This run uses the IHP SG13G2 PDK with a modified .lib file. The gates' delay, capacitance and power values were changed, so the results differ from those of the original IHP SG13G2. The other PDK files (.lef, .gds, wire RC) are unchanged.

<file path="config.mk">
export PLATFORM = ihp-sg13g2
export DESIGN_NAME = shift_seq_flat
export DESIGN_NICKNAME = d
export VERILOG_FILES = /design/src/rtl/shift_seq_if.sv /design/src/rtl/shift_seq.sv /design/src/flat_wrapper.sv
export SDC_FILE = /design/constraint.sdc
export NUM_CORES = 1
export LEC_CHECK = 0
export ABC_AREA = 1
export BUFFER_PORTS_ARGS = -buffer_cell sg13g2_buf_2
export CAP_MARGIN = 10
export CORE_AREA = 25 25 88 91
export CTS_CLUSTER_DIAMETER = 100
export CTS_CLUSTER_SIZE = 7
export DETAILED_ROUTE_END_ITERATION = 10
export DIE_AREA = 0 0 113 116
export GPL_ROUTABILITY_DRIVEN = 1
export LIB_FILES = /design/modified/sg13g2_stdcell_typ_1p20V_25C.lib
export PLACE_DENSITY = 0.72
export SLEW_MARGIN = 10
export SYNTH_ARGS = -nofsm -noshare
export SYNTH_HDL_FRONTEND = slang
export SYNTH_SLANG_ARGS = --single-unit
</file>
<file path="constraint.sdc">
create_clock -name clk -period 0.8 [get_ports clk]
set_input_delay 0.04 -clock clk [delete_from_list [all_inputs] [get_ports clk]]
set_output_delay 0.04 -clock clk [all_outputs]
set_load 0.005 [all_outputs]
</file>
<file path="src/rtl/shift_seq_if.sv">
// shift_seq_if: bundles the request, barrel-shifter and result signals of shift_seq.
//   in_valid/in_ready/in_data/in_amt : request handshake (shift in_data left by in_amt)
//   sh_a/sh_s/sh_y                   : operand, step amount and result of the external barrel
//   out_valid/out_ready/out_data/out_ovf : result handshake plus lost-bit flag
// slave  : seen from shift_seq
// master : seen from the surrounding environment (requester, barrel, consumer)
interface shift_seq_if #(
  parameter int unsigned WIDTH = 8,
  parameter int unsigned AMT_W = 3
);
  logic             in_valid;
  logic             in_ready;
  logic [WIDTH-1:0] in_data;
  logic [AMT_W-1:0] in_amt;
  logic [WIDTH-1:0] sh_a;
  logic [1:0]       sh_s;
  logic [WIDTH-1:0] sh_y;
  logic             out_valid;
  logic             out_ready;
  logic [WIDTH-1:0] out_data;
  logic             out_ovf;

  modport slave (
    input  in_valid, in_data, in_amt, sh_y, out_ready,
    output in_ready, sh_a, sh_s, out_valid, out_data, out_ovf
  );

  modport master (
    output in_valid, in_data, in_amt, sh_y, out_ready,
    input  in_ready, sh_a, sh_s, out_valid, out_data, out_ovf
  );
endinterface

</file>
<file path="src/rtl/shift_seq.sv">
// shift_seq: sequences a 0..7 position left shift through an external 2-bit-amount
// combinational barrel shifter, in greedy steps of at most STEP_MAX positions, feeding
// each barrel result back as the next operand.
//   clk   : rising-edge clock
//   rst_n : asynchronous active-low reset
//   bus   : shift_seq_if.slave (request in, barrel operand/amount out, barrel result in,
//           result out with lost-bit flag)
module shift_seq #(
  parameter int unsigned WIDTH    = 8,
  parameter int unsigned AMT_W    = 3,
  parameter int unsigned STEP_MAX = 3
) (
  input logic         clk,
  input logic         rst_n,
  shift_seq_if.slave  bus
);

  localparam logic [AMT_W-1:0] StepMax = AMT_W'(STEP_MAX);

  typedef enum logic [1:0] {StIdle, StShift, StDone} state_e;

  state_e           state_q, state_d;
  logic [WIDTH-1:0] acc_q, acc_d;
  logic [AMT_W-1:0] rem_q, rem_d;
  logic             ovf_q, ovf_d;
  logic [AMT_W-1:0] step;
  logic [WIDTH-1:0] lost_mask;

  always_comb begin
    step      = (rem_q < StepMax) ? rem_q : StepMax;
    // Top `step` bits of acc: the bits this barrel step pushes past the MSB.
    lost_mask = ~({WIDTH{1'b1}} >> step);

    state_d = state_q;
    acc_d   = acc_q;
    rem_d   = rem_q;
    ovf_d   = ovf_q;

    unique case (state_q)
      StIdle: begin
        if (bus.in_valid) begin
          acc_d   = bus.in_data;
          rem_d   = bus.in_amt;
          ovf_d   = 1'b0;
          state_d = (bus.in_amt == '0) ? StDone : StShift;
        end
      end
      StShift: begin
        acc_d = bus.sh_y;
        rem_d = rem_q - step;  // step <= rem_q, never underflows
        ovf_d = ovf_q | (|(acc_q & lost_mask));
        if (rem_q == step) state_d = StDone;
      end
      StDone: begin
        if (bus.out_ready) state_d = StIdle;
      end
      default: state_d = StIdle;
    endcase
  end

  always_ff @(posedge clk or negedge rst_n) begin
    if (!rst_n) begin
      state_q <= StIdle;
      acc_q   <= '0;
      rem_q   <= '0;
      ovf_q   <= 1'b0;
    end else begin
      state_q <= state_d;
      acc_q   <= acc_d;
      rem_q   <= rem_d;
      ovf_q   <= ovf_d;
    end
  end

  // Outside SHIFT the barrel sees amount 0, so it simply passes acc through.
  assign bus.in_ready  = (state_q == StIdle);
  assign bus.sh_a      = acc_q;
  assign bus.sh_s      = (state_q == StShift) ? step[1:0] : 2'd0;
  assign bus.out_valid = (state_q == StDone);
  assign bus.out_data  = (state_q == StDone) ? acc_q : '0;
  assign bus.out_ovf   = (state_q == StDone) & ovf_q;

endmodule

</file>
<file path="src/flat_wrapper.sv">
// flat-port wrapper written by rule: the top's interface ports become plain ports
module shift_seq_flat 
#(
  parameter int unsigned WIDTH    = 8,
  parameter int unsigned AMT_W    = 3,
  parameter int unsigned STEP_MAX = 3
)
  (clk, rst_n, bus_in_valid, bus_in_data, bus_in_amt, bus_sh_y, bus_out_ready, bus_in_ready, bus_sh_a, bus_sh_s, bus_out_valid, bus_out_data, bus_out_ovf);
  shift_seq_if #(.WIDTH(WIDTH), .AMT_W(AMT_W)) bus_i ();
  input logic clk;
  input logic rst_n;
  input wire logic [$bits(bus_i.in_valid)-1:0] bus_in_valid;
  input wire logic [$bits(bus_i.in_data)-1:0] bus_in_data;
  input wire logic [$bits(bus_i.in_amt)-1:0] bus_in_amt;
  input wire logic [$bits(bus_i.sh_y)-1:0] bus_sh_y;
  input wire logic [$bits(bus_i.out_ready)-1:0] bus_out_ready;
  output wire logic [$bits(bus_i.in_ready)-1:0] bus_in_ready;
  output wire logic [$bits(bus_i.sh_a)-1:0] bus_sh_a;
  output wire logic [$bits(bus_i.sh_s)-1:0] bus_sh_s;
  output wire logic [$bits(bus_i.out_valid)-1:0] bus_out_valid;
  output wire logic [$bits(bus_i.out_data)-1:0] bus_out_data;
  output wire logic [$bits(bus_i.out_ovf)-1:0] bus_out_ovf;
  assign bus_i.in_valid = bus_in_valid;
  assign bus_i.in_data = bus_in_data;
  assign bus_i.in_amt = bus_in_amt;
  assign bus_i.sh_y = bus_sh_y;
  assign bus_i.out_ready = bus_out_ready;
  assign bus_in_ready = bus_i.in_ready;
  assign bus_sh_a = bus_i.sh_a;
  assign bus_sh_s = bus_i.sh_s;
  assign bus_out_valid = bus_i.out_valid;
  assign bus_out_data = bus_i.out_data;
  assign bus_out_ovf = bus_i.out_ovf;
  shift_seq #(.WIDTH(WIDTH), .AMT_W(AMT_W), .STEP_MAX(STEP_MAX)) u_core (.clk(clk), .rst_n(rst_n), .bus(bus_i));
endmodule
</file>
<file path="ihp-sg13g2_excerpts/config.mk">
# Excerpt of ihp-sg13g2/config.mk
# A value set with ?= is a default, which the design's own settings replace.
export DONT_USE_CELLS += \
sg13g2_lgcp_1 \
sg13g2_sighold \
sg13g2_slgcp_1 \
sg13g2_dfrbp_2
export MIN_ROUTING_LAYER    ?= Metal2
export MAX_ROUTING_LAYER    ?= Metal5
</file>
<file path="ihp-sg13g2_excerpts/tech.lef">
# Excerpt of ihp-sg13g2/lef/sg13g2_tech.lef
LAYER Metal1
  TYPE ROUTING ;
  DIRECTION HORIZONTAL ;
  PITCH 0.42 ;
  WIDTH 0.16 ;
END Metal1
LAYER Metal2
  TYPE ROUTING ;
  DIRECTION VERTICAL ;
  PITCH 0.48 ;
  WIDTH 0.20 ;
END Metal2
LAYER Metal3
  TYPE ROUTING ;
  DIRECTION HORIZONTAL ;
  PITCH 0.42 ;
  WIDTH 0.20 ;
END Metal3
LAYER Metal4
  TYPE ROUTING ;
  DIRECTION VERTICAL ;
  PITCH 0.48 ;
  WIDTH 0.20 ;
END Metal4
LAYER Metal5
  TYPE ROUTING ;
  DIRECTION HORIZONTAL ;
  PITCH 0.42 ;
  WIDTH 0.20 ;
END Metal5
# Excerpt of ihp-sg13g2/lef/sg13g2_stdcell.lef
SITE CoreSite
  CLASS CORE ;
  SIZE 0.48 BY 3.78 ;
END CoreSite
</file>
<file path="ihp-sg13g2_excerpts/setRC.tcl">
# Excerpt of ihp-sg13g2/setRC.tcl
# Resistance in kohm and capacitance in pF, per um of wire. Final timing uses extracted values instead.
set_layer_rc -layer Metal2 -resistance 2.53519E-03 -capacitance 1.69121E-04
set_layer_rc -layer Metal3 -resistance 1.54329E-03 -capacitance 1.82832E-04
set_layer_rc -layer Metal4 -resistance 6.31424E-04 -capacitance 1.66454E-04
set_layer_rc -layer Metal5 -resistance 6.84051E-04 -capacitance 8.57431E-05
set_wire_rc -signal -resistance 2.07259E-03 -capacitance 1.73072E-04
set_wire_rc -clock -resistance 2.48603E-03 -capacitance 1.44812E-04
</file>
<file path="ihp-sg13g2_excerpts/modified/cells.lib">
/* modified .lib (not the original values) */
/* An excerpt, not the whole library; the values are the modified ones that the flow read. Cells:
   for some kinds of gate, the type with the most instances after synthesis of run 1. It also covers
   part of the worst setup path after layout of run 1. Some of that path's arcs have their delay
   table, with only the index points near the path's slews and loads. Further tables are examples,
   with their first few index points only. Other cells, attributes and tables are omitted. */
/* /design/modified/sg13g2_stdcell_typ_1p20V_25C.lib (modified) */
library (sg13g2_stdcell_typ_1p20V_25C) {
  delay_model : table_lookup;
  capacitive_load_unit (1,pf);
  leakage_power_unit : "1pW";
  time_unit : "1ns";
  voltage_unit : "1V";
  input_threshold_pct_fall : 50;
  input_threshold_pct_rise : 50;
  nom_voltage : 1.2;
  output_threshold_pct_fall : 50;
  output_threshold_pct_rise : 50;
  slew_lower_threshold_pct_fall : 20;
  slew_lower_threshold_pct_rise : 20;
  slew_upper_threshold_pct_fall : 80;
  slew_upper_threshold_pct_rise : 80;
  power_lut_template (POWER_7x7ds1) {
    variable_1 : input_transition_time;
    variable_2 : total_output_net_capacitance;
  }
  lu_table_template (TIMING_DELAY_7x7ds1) {
    variable_1 : input_net_transition;
    variable_2 : total_output_net_capacitance;
  }
  power_lut_template (passive_POWER_7x1ds1) {
    variable_1 : input_transition_time;
  }
  cell (sg13g2_a21oi_1) {
    area : 9.072;
    cell_leakage_power : 175.15;
    pin (Y) {
      direction : "output";
      function : "!((A1*A2)+B1)";
      timing () {
        related_pin : "A1";
        timing_sense : negative_unate;
        timing_type : combinational;
        cell_rise (TIMING_DELAY_7x7ds1) {
          index_1 ("0.0186, 0.0966, 0.174");
          index_2 ("0.001, 0.0234, 0.039");
          values ( \
            "0.0342444, 0.130453, 0.196177", \
            "0.0530329, 0.154148, 0.220182", \
            "0.0633177, 0.17407, 0.240944" \
          );
        }
      }
    }
    pin (A1) {
      direction : "input";
      capacitance : 0.00316462;
    }
    pin (A2) {
      direction : "input";
      capacitance : 0.00320196;
    }
    pin (B1) {
      direction : "input";
      capacitance : 0.0030222;
    }
  }
  cell (sg13g2_and2_1) {
    area : 9.072;
    cell_leakage_power : 112.84;
    pin (X) {
      direction : "output";
      function : "(A*B)";
      timing () {
        related_pin : "A";
        timing_sense : positive_unate;
        timing_type : combinational;
        cell_rise (TIMING_DELAY_7x7ds1) {
          index_1 ("0.0186, 0.0966, 0.174");
          index_2 ("0.001, 0.0234");
          values ( \
            "0.0483972, 0.0986099", \
            "0.0718957, 0.122819", \
            "0.087316, 0.138842" \
          );
        }
      }
    }
    pin (A) {
      direction : "input";
      capacitance : 0.00315277;
    }
    pin (B) {
      direction : "input";
      capacitance : 0.00314479;
    }
  }
  cell (sg13g2_buf_2) {
    area : 9.072;
    pin (X) {
      direction : "output";
      function : "A";
      timing () {
        related_pin : "A";
        timing_sense : positive_unate;
        timing_type : combinational;
        cell_rise (TIMING_DELAY_7x7ds1) {
          index_1 ("0.0186, 0.0966");
          index_2 ("0.001, 0.0468, 0.078");
          values ( \
            "0.0431726, 0.0971755, 0.130875", \
            "0.0720015, 0.126837, 0.160499" \
          );
        }
        cell_fall (TIMING_DELAY_7x7ds1) {
          index_1 ("0.0186, 0.0966");
          index_2 ("0.001, 0.0468");
          values ( \
            "0.0470067, 0.0943774", \
            "0.0749431, 0.123315" \
          );
        }
      }
    }
    pin (A) {
      direction : "input";
      capacitance : 0.00298596;
    }
  }
  cell (sg13g2_buf_8) {
    area : 23.5872;
    cell_leakage_power : 789.667;
    pin (X) {
      direction : "output";
      function : "A";
    }
    pin (A) {
      direction : "input";
      capacitance : 0.00976499;
    }
  }
  cell (sg13g2_dfrbpq_1) {
    area : 48.9888;
    cell_leakage_power : 648.355;
    pin (Q) {
      direction : "output";
      function : "IQ";
      timing () {
        related_pin : "CLK";
        timing_sense : non_unate;
        timing_type : rising_edge;
        cell_rise (TIMING_DELAY_7x7ds1) {
          index_1 ("0.0186, 0.0966");
          index_2 ("0.001, 0.0234, 0.039, 0.0648");
          values ( \
            "0.0984766, 0.13958, 0.166869, 0.212147", \
            "0.122146, 0.163612, 0.190974, 0.236027" \
          );
        }
      }
    }
    pin (CLK) {
      direction : "input";
      capacitance : 0.00282507;
      internal_power () {
        rise_power (passive_POWER_7x1ds1) {
          index_1 ("0.0186, 0.0966");
          values ( \
            "0.0109363, 0.0105539" \
          );
        }
      }
    }
    pin (D) {
      direction : "input";
      capacitance : 0.00144801;
    }
    pin (RESET_B) {
      direction : "input";
      capacitance : 0.00518839;
    }
    ff (IQ,IQN) {
      clear : "RESET_B'";
      clocked_on : "CLK";
      next_state : "D";
    }
  }
  cell (sg13g2_inv_1) {
    area : 5.4432;
    cell_leakage_power : 51.6626;
    pin (Y) {
      direction : "output";
      function : "!(A)";
      timing () {
        related_pin : "A";
        timing_sense : negative_unate;
        timing_type : combinational;
        cell_fall (TIMING_DELAY_7x7ds1) {
          index_1 ("0.0186, 0.0966, 0.174");
          index_2 ("0.001, 0.0234, 0.039");
          values ( \
            "0.012328, 0.0447319, 0.066097", \
            "0.0246042, 0.073067, 0.0963988", \
            "0.0312522, 0.0941749, 0.121627" \
          );
        }
      }
    }
    pin (A) {
      direction : "input";
      capacitance : 0.00246601;
    }
  }
  cell (sg13g2_mux2_1) {
    area : 18.144;
    cell_leakage_power : 234.022;
    pin (X) {
      direction : "output";
      function : "(!S*A0)+(S*A1)";
      timing () {
        related_pin : "A0";
        timing_sense : positive_unate;
        timing_type : combinational;
        cell_rise (TIMING_DELAY_7x7ds1) {
          index_1 ("0.0186, 0.0966");
          index_2 ("0.001, 0.0234, 0.039");
          values ( \
            "0.0451022, 0.0854183, 0.11076", \
            "0.0653764, 0.105882, 0.131279" \
          );
        }
      }
      internal_power () {
        related_pin : "S";
        rise_power (POWER_7x7ds1) {
          index_1 ("0.0186, 0.0966, 0.174");
          index_2 ("0.001, 0.0234");
          values ( \
            "0.00989368, 0.0103085", \
            "0.00979412, 0.0101879", \
            "0.00976011, 0.0100768" \
          );
        }
      }
    }
    pin (A0) {
      direction : "input";
      capacitance : 0.00322544;
    }
    pin (A1) {
      direction : "input";
      capacitance : 0.00334615;
    }
    pin (S) {
      direction : "input";
      capacitance : 0.00585836;
    }
  }
  cell (sg13g2_nand2_2) {
    area : 10.8864;
    cell_leakage_power : 181.472;
    pin (Y) {
      direction : "output";
      function : "!(A*B)";
      timing () {
        related_pin : "A";
        timing_sense : negative_unate;
        timing_type : combinational;
        cell_rise (TIMING_DELAY_7x7ds1) {
          index_1 ("0.0186, 0.0966, 0.174");
          index_2 ("0.001, 0.0468, 0.078");
          values ( \
            "0.0204448, 0.0866931, 0.130066", \
            "0.0389719, 0.129352, 0.17423", \
            "0.0479238, 0.162963, 0.213153" \
          );
        }
      }
    }
    pin (A) {
      direction : "input";
      capacitance : 0.00525612;
    }
    pin (B) {
      direction : "input";
      capacitance : 0.00537034;
    }
  }
  cell (sg13g2_nor2_1) {
    area : 7.2576;
    cell_leakage_power : 127.702;
    pin (Y) {
      direction : "output";
      function : "!(A+B)";
      timing () {
        related_pin : "B";
        timing_sense : negative_unate;
        timing_type : combinational;
        cell_rise (TIMING_DELAY_7x7ds1) {
          index_1 ("0.0186, 0.0966, 0.174");
          index_2 ("0.001, 0.0234");
          values ( \
            "0.0219751, 0.104088", \
            "0.0361573, 0.125977", \
            "0.043818, 0.146598" \
          );
        }
      }
      internal_power () {
        related_pin : "B";
        rise_power (POWER_7x7ds1) {
          index_1 ("0.0186, 0.0966, 0.174");
          index_2 ("0.001, 0.0234, 0.039");
          values ( \
            "0.00236173, 0.00280347, 0.00280612", \
            "0.00227354, 0.00253567, 0.00257322", \
            "0.00243646, 0.00251228, 0.00253241" \
          );
        }
      }
    }
    pin (A) {
      direction : "input";
      capacitance : 0.00307109;
    }
    pin (B) {
      direction : "input";
      capacitance : 0.00294825;
    }
  }
}
</file>
# results with the modified .lib
Yosys cells after proc, flatten, opt, wreduce, memory -nomap -nowiden:

Index checks and enable logic that the tools add are counted.

* bits of input ports: 23
* word-level logic and storage cells: 37
* flip-flop bits (word level): 14

* shifts and indexed selects: 1
* $lt $le $gt $ge: 1
* muxes and demuxes: 14
* equal/unequal tests: 6
* reductions and logical operators: 6
* add/subtract/negate cells: 1
* bitwise logic cells: 4

Operators by type and width (count)
* 8-bit two-way mux: 2
* 8-bit case mux with 2 select lines: 1
* 2-bit two-way mux: 5
* 8-bit AND: 1
* 8-bit NOT: 1
* 8-bit OR reduction: 1
* 8-bit by 3-bit >> shifter with 8-bit output, first input constant: 1
* 3-bit two-way mux: 2
* 2-bit case mux with 3 select lines: 1
* 3-bit case mux with 2 select lines: 1
* 2-bit inequality test, second input constant: 2
* 3-bit == test: 1
* 3-bit zero test: 1
* 3-bit by 2-bit < comparator with 1-bit output, second input constant: 1
* 3-bit AND reduction: 1
* 3-bit subtractor: 1
* 2-bit by 1-bit == test with 1-bit output, second input constant: 1
* 2-bit == test, second input constant: 1
* 2-bit zero test: 1
* 2-bit by 1-bit inequality test with 1-bit output, second input constant: 1
* 1-bit case mux with 2 select lines: 1
* 2-bit AND reduction: 1
* 2-bit nonzero test: 1
* 1-bit AND: 1
* 2 further kinds: 2

Depth between registers and ports, before layout:

Gate-level depths: netlist of run 1.

* depth after elaboration: 8
* depth in mapped cells: 8
* gate-level depth less buffers: 8

Worst setup path after synthesis of run 1:

No wires, ideal clock.

* kind: reg2reg
* from: register u_core.state_q[0]
* to: register u_core.acc_q[0] (netlist: u_core.bus.sh_a[0])
* cell stages (with the launch flop): 7
* clock period less this slack: 0.506 ns
* library setup time: 0.074 ns
* setup slack: 0.294 ns
* data arrival time: 0.432 ns
* path through: dfrbpq_1 > inv_4 > nor2_2 > buf_8 > buf_8 > a21oi_1 > mux2_1

* word-level cells in the longest chain between the ends: 3
* elaborated cells between the ends (all ways): 6
* classes of those cells: eq/ne: 2; mux: 1; reduce/logical: 3

Ends and longest elaborated chain
* start: declaration: RTL line shift_seq.sv:22 `state_e state_q, state_d;`
* start signal: assignment: RTL line shift_seq.sv:63 `state_q <= StIdle;`
* start signal: assignment: RTL line shift_seq.sv:68 `state_q <= state_d;`
* 2-bit by 1-bit == test with 1-bit output or 2-bit zero test (tied branches): RTL line shift_seq.sv:39 `unique case (state_q)`
* 2-bit nonzero test (no line) or 2-bit inequality test (tied branches)
* 2-bit AND reduction (no line)
* end signal: assignment: RTL line shift_seq.sv:64 `acc_q <= '0;`
* end signal: assignment: RTL line shift_seq.sv:69 `acc_q <= acc_d;`
* end: declaration: RTL line shift_seq.sv:23 `logic [WIDTH-1:0] acc_q, acc_d;`

Parallel ways exist; a longest one is shown, timed or not.
A chain may end at the register's enable or synchronous reset.

Worst setup path after layout of run 1:

* from: register u_core.state_q[1]
* to: output bus_out_data[7]

* word-level cells in the longest chain between the ends: 2

Ends and longest elaborated chain
* 2-bit == test: RTL line shift_seq.sv:80 `assign bus.out_data = (state_q == StDone) ? acc_q : '0;`
* 8-bit two-way mux: RTL line shift_seq.sv:80
* end: declaration: RTL line flat_wrapper.sv:21 `output wire logic [$bits(bus_i.out_data)-1:0] bus_out_data;`

Every way passes these cells.

Cells and area after synthesis of run 1, for the excerpt's cell types:

Cells by type
* nor2_1: count 34, total area 246.8 µm²
* inv_1: count 23, total area 125.2 µm²
* dfrbpq_1: count 14, total area 685.8 µm²
* a21oi_1: count 10, total area 90.7 µm²
* mux2_1: count 8, total area 145.2 µm²
* buf_8: count 3, total area 70.8 µm²
* nand2_2: count 1, total area 10.9 µm²
* and2_1: count 1, total area 9.1 µm²
* other types (9): count 28, total area 272.2 µm²
* total: count 122, total area 1656.5 µm²

Slew, load and delay along the final worst setup path of run 1:

Loads are pin plus wire capacitance. Wire resistance can move a delay away from a plain table lookup.

* kind: reg2out
* launch clock arrival: 0.1318 ns

Arcs
* dfrbpq_1: timing arc CLK -> Q, edges rise -> rise, input wire delay 0.0000 ns, slew at the input 0.0603 ns, fanout 7, output load 0.0349 pF, cell delay 0.1722 ns
* inv_1: timing arc A -> Y, edges rise -> fall, input wire delay 0.0008 ns, slew at the input 0.0926 ns, fanout 2, output load 0.0068 pF, cell delay 0.0364 ns
* nor2_1: timing arc B -> Y, edges fall -> rise, input wire delay 0.0000 ns, slew at the input 0.0247 ns, fanout 2, output load 0.0098 pF, cell delay 0.0554 ns
* inv_1: timing arc A -> Y, edges rise -> fall, input wire delay 0.0001 ns, slew at the input 0.0616 ns, fanout 2, output load 0.0096 pF, cell delay 0.0349 ns
* buf_2: timing arc A -> X, edges fall -> fall, input wire delay 0.0001 ns, slew at the input 0.0265 ns, fanout 8, output load 0.0433 pF, cell delay 0.0933 ns
* nor2_1: timing arc B -> Y, edges fall -> rise, input wire delay 0.0004 ns, slew at the input 0.0605 ns, fanout 1, output load 0.0043 pF, cell delay 0.0424 ns
* buf_2: timing arc A -> X, edges rise -> rise, input wire delay 0.0000 ns, slew at the input 0.0372 ns, fanout 1, output load 0.0107 pF, cell delay 0.0614 ns

* data arrival time: 0.6295 ns
* required time: 0.7600 ns
* setup slack: 0.1305 ns

# results with the modified .lib
==> results of run 1 <==
-- registers in the layout, summed over array words and instances, names as in the netlist --
| register | cells |
|---|---|
| u_core.rem_q | 3 |
| u_core.ovf_q | 1 |
| u_core.bus.sh_a | 8 |
| u_core.state_q | 2 |
-- how the worst max path moves through the flow --
stage,slack (ps),start,endpoint
global placement,210,u_core.state_q[0],u_core.bus.sh_a[3]
detailed placement,180,u_core.state_q[0],u_core.bus.sh_a[3]
CTS,70,u_core.state_q[1],bus_out_data[6]
floorplan,290,u_core.state_q[0],u_core.bus.sh_a[0]
finish,130,u_core.state_q[1],bus_out_data[7]
global route,40,u_core.state_q[1],bus_out_data[2]
-- metrics by stage --
step	utilization	power, W	instance area, sq um
4_1_cts	0.5104	0.003548	2047
6_report	0.5109	0.003517	2048
2_1_floorplan	-	0.002737	1657
5_1_grt	0.5109	0.003790	2048
3_5_place_dp	0.5036	0.003323	2019
3_3_place_gp	0.5036	0.003270	2019
-- cell usage after synthesis, drive strengths merged --
library cell / instances
nor3: 8
nor2b: 13
buf: 3
nor4: 1
nand2b: 1
nor2: 36
dfrbpq: 14
inv: 24
and2: 1
nand2: 2
a21oi: 11
mux2: 8
-- cell families after synthesis --
| logic type | after synthesis | synth area share |
|---|---|---|
| DFF | 14 | 0.4140 |
| AOI/OAI and AO/OA | 11 | 0.06353 |
| buffers and inverters | 27 | 0.1249 |
| and+or+nand+nor | 62 | 0.3100 |
| muxes | 8 | 0.08762 |
-- final cells by class --
type	count	area, sq um
clock buffers	3	27.22
multi-input cells	81	763.9
inverters	24	136.1
repair buffers	49	435.5
flip-flops and latches	14	685.8
fillers	257	1961
-- metal layers --
layer	global-route usage	vias to the layer above	routed length (microns)
Metal4	0	0	40
Metal2	0.1199	391	2303
Metal5	0	-	0
Metal1	-	483	-
Metal3	0.06663	10	1757
-- where the power goes --
group / switching (W) / total, W / internal (W)
combinational: 0.000742 / 0.00163 / 0.000892
sequential: 0.000239 / 0.00166 / 0.00142
clock: 0.000137 / 0.000224 / 0.0000865
-- layout by cell type, fill, tap and decap left out, drive strengths merged --
cell and n:
and2 1, a21oi 11, nor3 8, nor2b 13, inv 24, mux2 8
nand2 2, dfrbpq 14, nor2 36, nand2b 1, buf 52, nor4 1
==> flow_summary.toml, run 1 <==
[outcome]
run_status = "complete, no violations"

[placed_design]
place.detailed.instances = 168
place.gp.congestion = 0.5108
dp_slack_ps = 182.6
dp_hpwl_microns = 3472
port_buffers = 43

[clocking]
cts-hold-fix-buffers = 0
cts_tree = "done"
clock_path_buffers = 2
htree_levels = 1
cts_resized = 0
clock_latency_ps = 130
cts_setup_buffers = 0
cts_root_buffer = "buf_2"
clock-sinks = 14
path_clk_slew_ps = 60
numCtsBuffers = 3

[die]
rows = 17
start_util = 0.4131
die_area_sq_um = 13110
coreArea_sq_um = 4010
tap_cells = 0
io_pins = 44
die_width_microns = 113
die_h_microns = 116

[worst_setup_path]
ff2ff_path_depth = 6
path_buf_inv = 4
critPathMaxFanout = 8
crit_chain = "inv_1, nor2_1, inv_1, buf_2, nor2_1, buf_2"
critPathSlowestCell = "dfrbpq_1"
cpPeakStageDelay_ps = 170
reg2reg_slack_ps = 160
crit_type = "reg2out"
r2r_start = "u_core.state_q[0]"
endpoint_kind = "output pin"
worst-path-stages = 6
crit_path_start_kind = "register"
crit_required_ps = 760
rr_endpoint = "u_core.bus.sh_a[2]"
path_delay_family = "buffers and inverters"
critPathArrivalTime_ps = 630

[sta]
min_period_ps = 669.5
fin_skew_ps = 2.759
relSlewSlack = 0.9335
rsz0062_at_grt = "false"
setup_tns_ps = 0
timing.fmax_ghz = 1.494
drv_slew = 0
drv_fanout = 0
fin_hold_ws_ps = 71.67
setup_viol = 0
fin_ws_ps = 130.5
hold_violations = 0
worstMarginPinSlew_ps = 166.7
period_share = 0.8369

[power_and_ir_drop]
powerDensity_nw_per_um2 = 1717
peakVddDrop_v = 0.01533
total_leakage_power_nw = 115.0

[final_layout]
drive_above_1_share = 0.3099
diodes = 0
nets = 196
stdcell_count = 171
syn2layout_area_growth_pct = 23.66

[global_route]
grt_max_degree = 9
grt_pass1_vias = 975
grt.total_usage = 0.04532
grt_pass1_wl_microns = 6444
antenna_found_initial = 0
gr-total-overflow = 0

[detailed_routing]
drtPass1Iterations = 4
wl_microns = 4100
route.detailed.drc = 0
vias_per_cell = 5.170
wl_per_cell_microns = 23.98
drtAntennaViolNets = 0
drtIter0Drc = 43
via_count = 884

[logic_synthesis]
synth_warnings = 1
syn_area_per_cell_sq_um = 13.58
synth_cell_types = 17
syn-cell-area_sq_um = 1657
yosys.area.top_type = "dfrbpq_1"
synth.area.top_cells = "dfrbpq_1 41%, nor2_1 15%, mux2_1 8.8%"
synthCells = 122
syn_nets = 145
synth_top_area_share = 0.4140
yosysSeqAreaShare = 0.4140
synth-seq-cells = 14

[job]
drv_cap = 0

[min_path]
min-delay-path-class = "in2async"
No activity file was read; power rests on OpenSTA's default activity.
==> run 2: changes to the inputs <==
- ABC_AREA: 1 -> 0
- PLACE_DENSITY: 0.72 -> 0.71
# results with the modified .lib
==> run 2 against run 1 <==
  * Via count is 1.4% lower
  * Combinational power is 24% lower
  * Power down 13%
  * Register-to-register slack got worse by 30 ps
  * Flip-flop and latch count did not move
  * Largest power group unchanged
==> flow_summary.toml, run 2 <==
[outcome]
run_status = "complete, no violations"

[power_and_ir_drop]
peakVddDrop_v = 0.007489
powerDensity_nw_per_um2 = 1562
total_leakage_power_nw = 120.2

[die]
die_h_microns = 116
rows = 17
die_width_microns = 113
tap_cells = 0
io_pins = 44
start_util = 0.4045
coreArea_sq_um = 4010
die_area_sq_um = 13110

[final_layout]
finalInstanceArea_sq_um = 1958
final_cell_mix = "47 x buf_2, 25 x o21ai_1, 14 x dfrbpq_1"
syn2layout_area_growth_pct = 20.69
largest_reg_flops = 8
nFillCells = 252
diodes = 0
final_common_cell = "buf_2"
nets = 178
drive_above_1_share = 0.3203

[clocking]
cts_tree = "done"
clock-sinks = 14
clock_path_buffers = 2
cts_root_buffer = "buf_2"
htree_levels = 1
path_clk_slew_ps = 60
cts_setup_buffers = 0
clock_latency_ps = 130
numCtsBuffers = 3
cts_resized = 0
cts-hold-fix-buffers = 0

[logic_synthesis]
syn-cell-area_sq_um = 1622
synth-seq-cells = 14
synth.most_common_cell = "o21ai_1"
synth.area.top_cells = "dfrbpq_1 42%, o21ai_1 14%, a22oi_1 7.4%"
synth_warnings = 1
synth_top_area_share = 0.4229
syn_area_per_cell_sq_um = 15.75
synthCells = 103
yosys.area.top_type = "dfrbpq_1"
synth_top_flop_cell = "dfrbpq_1"
syn_nets = 126
synthTopCellsByCount = "25 x o21ai_1, 14 x dfrbpq_1, 11 x a22oi_1, 10 x and2_1, 10 x nor2b_1"
synth_cell_types = 22
yosysSeqAreaShare = 0.4229

[worst_setup_path]
ff2ff_path_depth = 4
endpoint_kind = "output pin"
crit_required_ps = 760
cpPeakStageDelay_ps = 140
path_delay_family = "simple AND/OR/NAND/NOR gates"
path_buf_inv = 2
rr_endpoint = "u_core.bus.sh_a[2]"
cp_common_cell = "buf_2"
critPathMaxFanout = 6
critPathSlowestCell = "dfrbpq_1"
r2r_start = "u_core.state_q[0]"
critPathArrivalTime_ps = 650
crit_type = "reg2out"
reg2reg_slack_ps = 130
crit_chain = "nor2b_1, buf_2, and2_1, buf_2"
crit_path_start_kind = "register"
worst-path-stages = 4

[detailed_routing]
route.detailed.drc = 0
vias_per_cell = 5.699
via_count = 872
drtIter0Drc = 83
wl_per_cell_microns = 26.46
drtAntennaViolNets = 0
wl_microns = 4048
drtPass1Iterations = 4

[global_route]
grt_pass1_wl_microns = 6278
grt.total_usage = 0.04337
grt_max_degree = 9
gr-total-overflow = 0
antenna_found_initial = 0
grt_pass1_vias = 912

[sta]
relSlewSlack = 0.9237
setup_viol = 0
fin_skew_ps = 5.145
worstMarginPinSlew_ps = 191.3
min_period_ps = 694.0
setup_tns_ps = 0
timing.fmax_ghz = 1.441
rsz0062_at_grt = "false"
hold_violations = 0
drv_fanout = 0
period_share = 0.8675
drv_slew = 0

[placed_design]
port_buffers = 43
place_area_sq_um = 1931
place.gp.congestion = 0.5175
dp_hpwl_microns = 3425

[min_path]
min-delay-path-class = "in2async"

[job]
drv_cap = 0
[run 2: changes by cell type after synthesis, sizes merged, moves of 6 or more]
cell	delta
a21oi	-9
a22oi	+11
and2	+9
buf	+6
inv	-19
mux2	-7
nor2	-32
nor3	-7
o21ai	+25
[run 2: cell type report]
class / count / area, sq um / area share
Inverter: 5 / 27.22 / 0.01390
Clock buffer: 3 / 27.22 / 0.01390
Timing Repair Buffer: 56 / 486.3 / 0.2484
Sequential cell: 14 / 685.8 / 0.3503
Multi-Input combinational cell: 75 / 731.2 / 0.3735
[run 2: per-layer routing]
metal | vias to the layer above | routed length [microns] | global-route usage
Metal1 | 471 | - | -
Metal2 | 380 | 2434 | 0.1188
Metal3 | 21 | 1537 | 0.06047
Metal4 | 0 | 76 | 0
Metal5 | - | 0 | 0
[run 2: worst register-to-register path, delay by kind of cell, from the launching register on]
family	cells	stage delay, ps
AOI/OAI and AO/OA	2	130
buffers and inverters	1	150
and+or+nand+nor	1	160
DFF	1	140
[run 2: cell families after synthesis]
kind of cell,synth area share
xor gates and xnor gates,0.008951
muxes,0.01119
and+or+nand+nor,0.1969
AOI/OAI and AO/OA,0.2336
DFF,0.4229
buffers and inverters,0.1264
[run 2: stage by stage]
step                      hold slack, ps  utilization  cells  power [W]  setup slack, ps
after floorplan                    101.1            -    103   0.002486            282.8
after global placement             207.2       0.4814    150   0.002829            182.0
after detailed placement           208.0       0.4814    150   0.002870            162.4
after CTS                          69.23       0.4882    153   0.003084            97.40
after global routing               61.82       0.4882    153   0.003278            30.42
final                              73.42       0.4882    153   0.003058            106.0
[run 2: worst max path at each step]
stage / startpoint / to / slack [ps]
3_5_place_dp: u_core.state_q[0] / u_core.bus.sh_a[2] / 160
2_1_floorplan: u_core.state_q[1] / u_core.ovf_q / 280
5_1_grt: u_core.state_q[0] / bus_sh_s[0] / 30
3_3_place_gp: u_core.state_q[0] / u_core.bus.sh_a[1] / 180
6_report: u_core.state_q[0] / bus_out_data[0] / 110
4_1_cts: u_core.state_q[0] / bus_out_data[0] / 100
[run 2: power by group]
part | internal [W] | switching (W)
combinational | 0.000578 | 0.000664
sequential | 0.00138 | 0.000216
clock | 0.0000865 | 0.000135
==> run 3: changes to the inputs <==
- SETUP_SLACK_MARGIN: not set -> 0.15
# results with the modified .lib
==> run 3 against run 2 <==
  * Power increased by 3.1%
  * Sequential share of layout area fell by 0.86 points
  * Combinational power grew 7%
  * Die area unchanged
  * Largest power group unchanged
  * Largest cell class unchanged
==> flow_summary.toml, run 3 (synthesis gave the netlist of run 2 again) <==
[min_path]
min-delay-path-class = "in2async"

[global_route]
grt_pass1_wl_microns = 6292
grt_max_degree = 9
grt_pass1_vias = 913
grt.total_usage = 0.04344
antenna_found_initial = 0
gr-total-overflow = 0

[final_layout]
drive_above_1_share = 0.3567
diodes = 0
largest_reg_flops = 8
final_cell_mix = "49 x buf_2, 25 x o21ai_1, 13 x buf_1, 13 x dfrbpq_1, 11 x a22oi_1"
nFillCells = 249
finalInstanceArea_sq_um = 2012
nets = 182
final_common_cell = "buf_2"
syn2layout_area_growth_pct = 24.05

[sta]
setup_tns_ps = 0
rsz0062_at_grt = "true"
hold_violations = 0
timing.fmax_ghz = 1.635
relSlewSlack = 0.9333
drv_slew = 0
fin_skew_ps = 6.173
drv_fanout = 0
setup_viol = 0
min_period_ps = 611.6
worstMarginPinSlew_ps = 167.3
period_share = 0.7645

[placed_design]
place_area_sq_um = 1931
dp_hpwl_microns = 3425
place.gp.congestion = 0.5175
port_buffers = 43

[worst_setup_path]
r2r_start = "u_core.state_q[0]"
rr_endpoint = "u_core.state_q[1]"
endpoint_kind = "output pin"
critPathSlowestCell = "dfrbpq_1"
ff2ff_path_depth = 4
cpPeakStageDelay_ps = 130
startpoint = "u_core.state_q[1]"
reg2reg_slack_ps = 200
crit_type = "reg2out"
crit_required_ps = 760
crit_chain = "buf_1, buf_2, nor2_1, buf_2"
crit_path_start_kind = "register"
critPathMaxFanout = 7
cp_common_cell = "buf_2"
critPathArrivalTime_ps = 570

[clocking]
numCtsBuffers = 3
cts-hold-fix-buffers = 0
clock_path_buffers = 2
cts_root_buffer = "buf_2"
clock-sinks = 14
htree_levels = 1
clock_latency_ps = 130
path_clk_slew_ps = 60
cts_tree = "done"

[die]
tap_cells = 0
die_area_sq_um = 13110
io_pins = 44
rows = 17
die_h_microns = 116
coreArea_sq_um = 4010
start_util = 0.4045
die_width_microns = 113

[outcome]
run_status = "complete, no violations"

[power_and_ir_drop]
powerDensity_nw_per_um2 = 1567
peakVddDrop_v = 0.008110
total_leakage_power_nw = 118.9

[detailed_routing]
wl_microns = 4079
route.detailed.drc = 0
routed-wl-metal3_microns = 1562
drtIter0Drc = 66
vias_per_cell = 5.599
drtPass1Iterations = 4
drtAntennaViolNets = 0
metal4_length_microns = 61
via_count = 879
wl_metal2_microns = 2455
wl_per_cell_microns = 25.98

[job]
drv_cap = 0
## run 3: cell types whose count changed in the layout (fill, tap and decap cells not counted), sizes merged
cell,delta
buf,+4
## run 3: how the worst max path moves through the flow
stage,to,slack (ps),cells past startpoint
2_1_floorplan,u_core.ovf_q,280,4
3_3_place_gp,u_core.bus.sh_a[1],180,4
3_5_place_dp,u_core.bus.sh_a[2],160,4
4_1_cts,bus_in_ready,150,4
5_1_grt,bus_in_ready,140,4
6_report,bus_in_ready,190,4
## run 3: what timing repair did
action / in CTS / in global routing
setup buffers: 0 / 4
gates resized for setup: 4 / 4
endpoints found under the setup margin: 8 / 16
pin swaps: 0 / 0
## run 3: layout make-up
| cell class | count | area [sq um] | area share |
|---|---|---|---|
| clock buffer | 3 | 27.22 | 0.01353 |
| inverter | 5 | 27.22 | 0.01353 |
| multi-input combinational | 75 | 743.9 | 0.3697 |
| sequential | 14 | 687.7 | 0.3417 |
| timing repair buffer | 60 | 526.2 | 0.2615 |
## run 3: through the flow
stage | power, W | std cells | utilization | hold WS (ps) | setup slack [ps]
floorplan | 0.002486 | 103 | - | 101.1 | 282.8
global placement | 0.002829 | 150 | 0.4814 | 207.2 | 182.0
detailed placement | 0.002870 | 150 | 0.4814 | 208.0 | 162.4
CTS | 0.003109 | 153 | 0.4910 | 69.22 | 154.7
global route | 0.003372 | 157 | 0.5018 | 61.79 | 137.7
finish | 0.003152 | 157 | 0.5018 | 71.78 | 188.4
## run 3: power breakdown
| part | total [W] | switching [W] | internal [W] |
|---|---|---|---|
| registers | 0.00160 | 0.000220 | 0.00138 |
| logic | 0.00133 | 0.000685 | 0.000641 |
| clock network | 0.000224 | 0.000138 | 0.0000866 |
## run 3: per-layer routing
metal | part of all wire | GRT usage | up-vias
Metal3 | 0.38 | 0.06047 | 15
Metal5 | 0 | 0 | -
Metal4 | 0.015 | 0 | 0
Metal2 | 0.60 | 0.1192 | 385
Metal1 | - | - | 479
## run 3: worst max-delay path, delay by kind of cell, from the launching register on
family,cells,cell delay [ps]
buffers and inverters,3,280
and+or+nand+nor,1,30
DFF,1,130
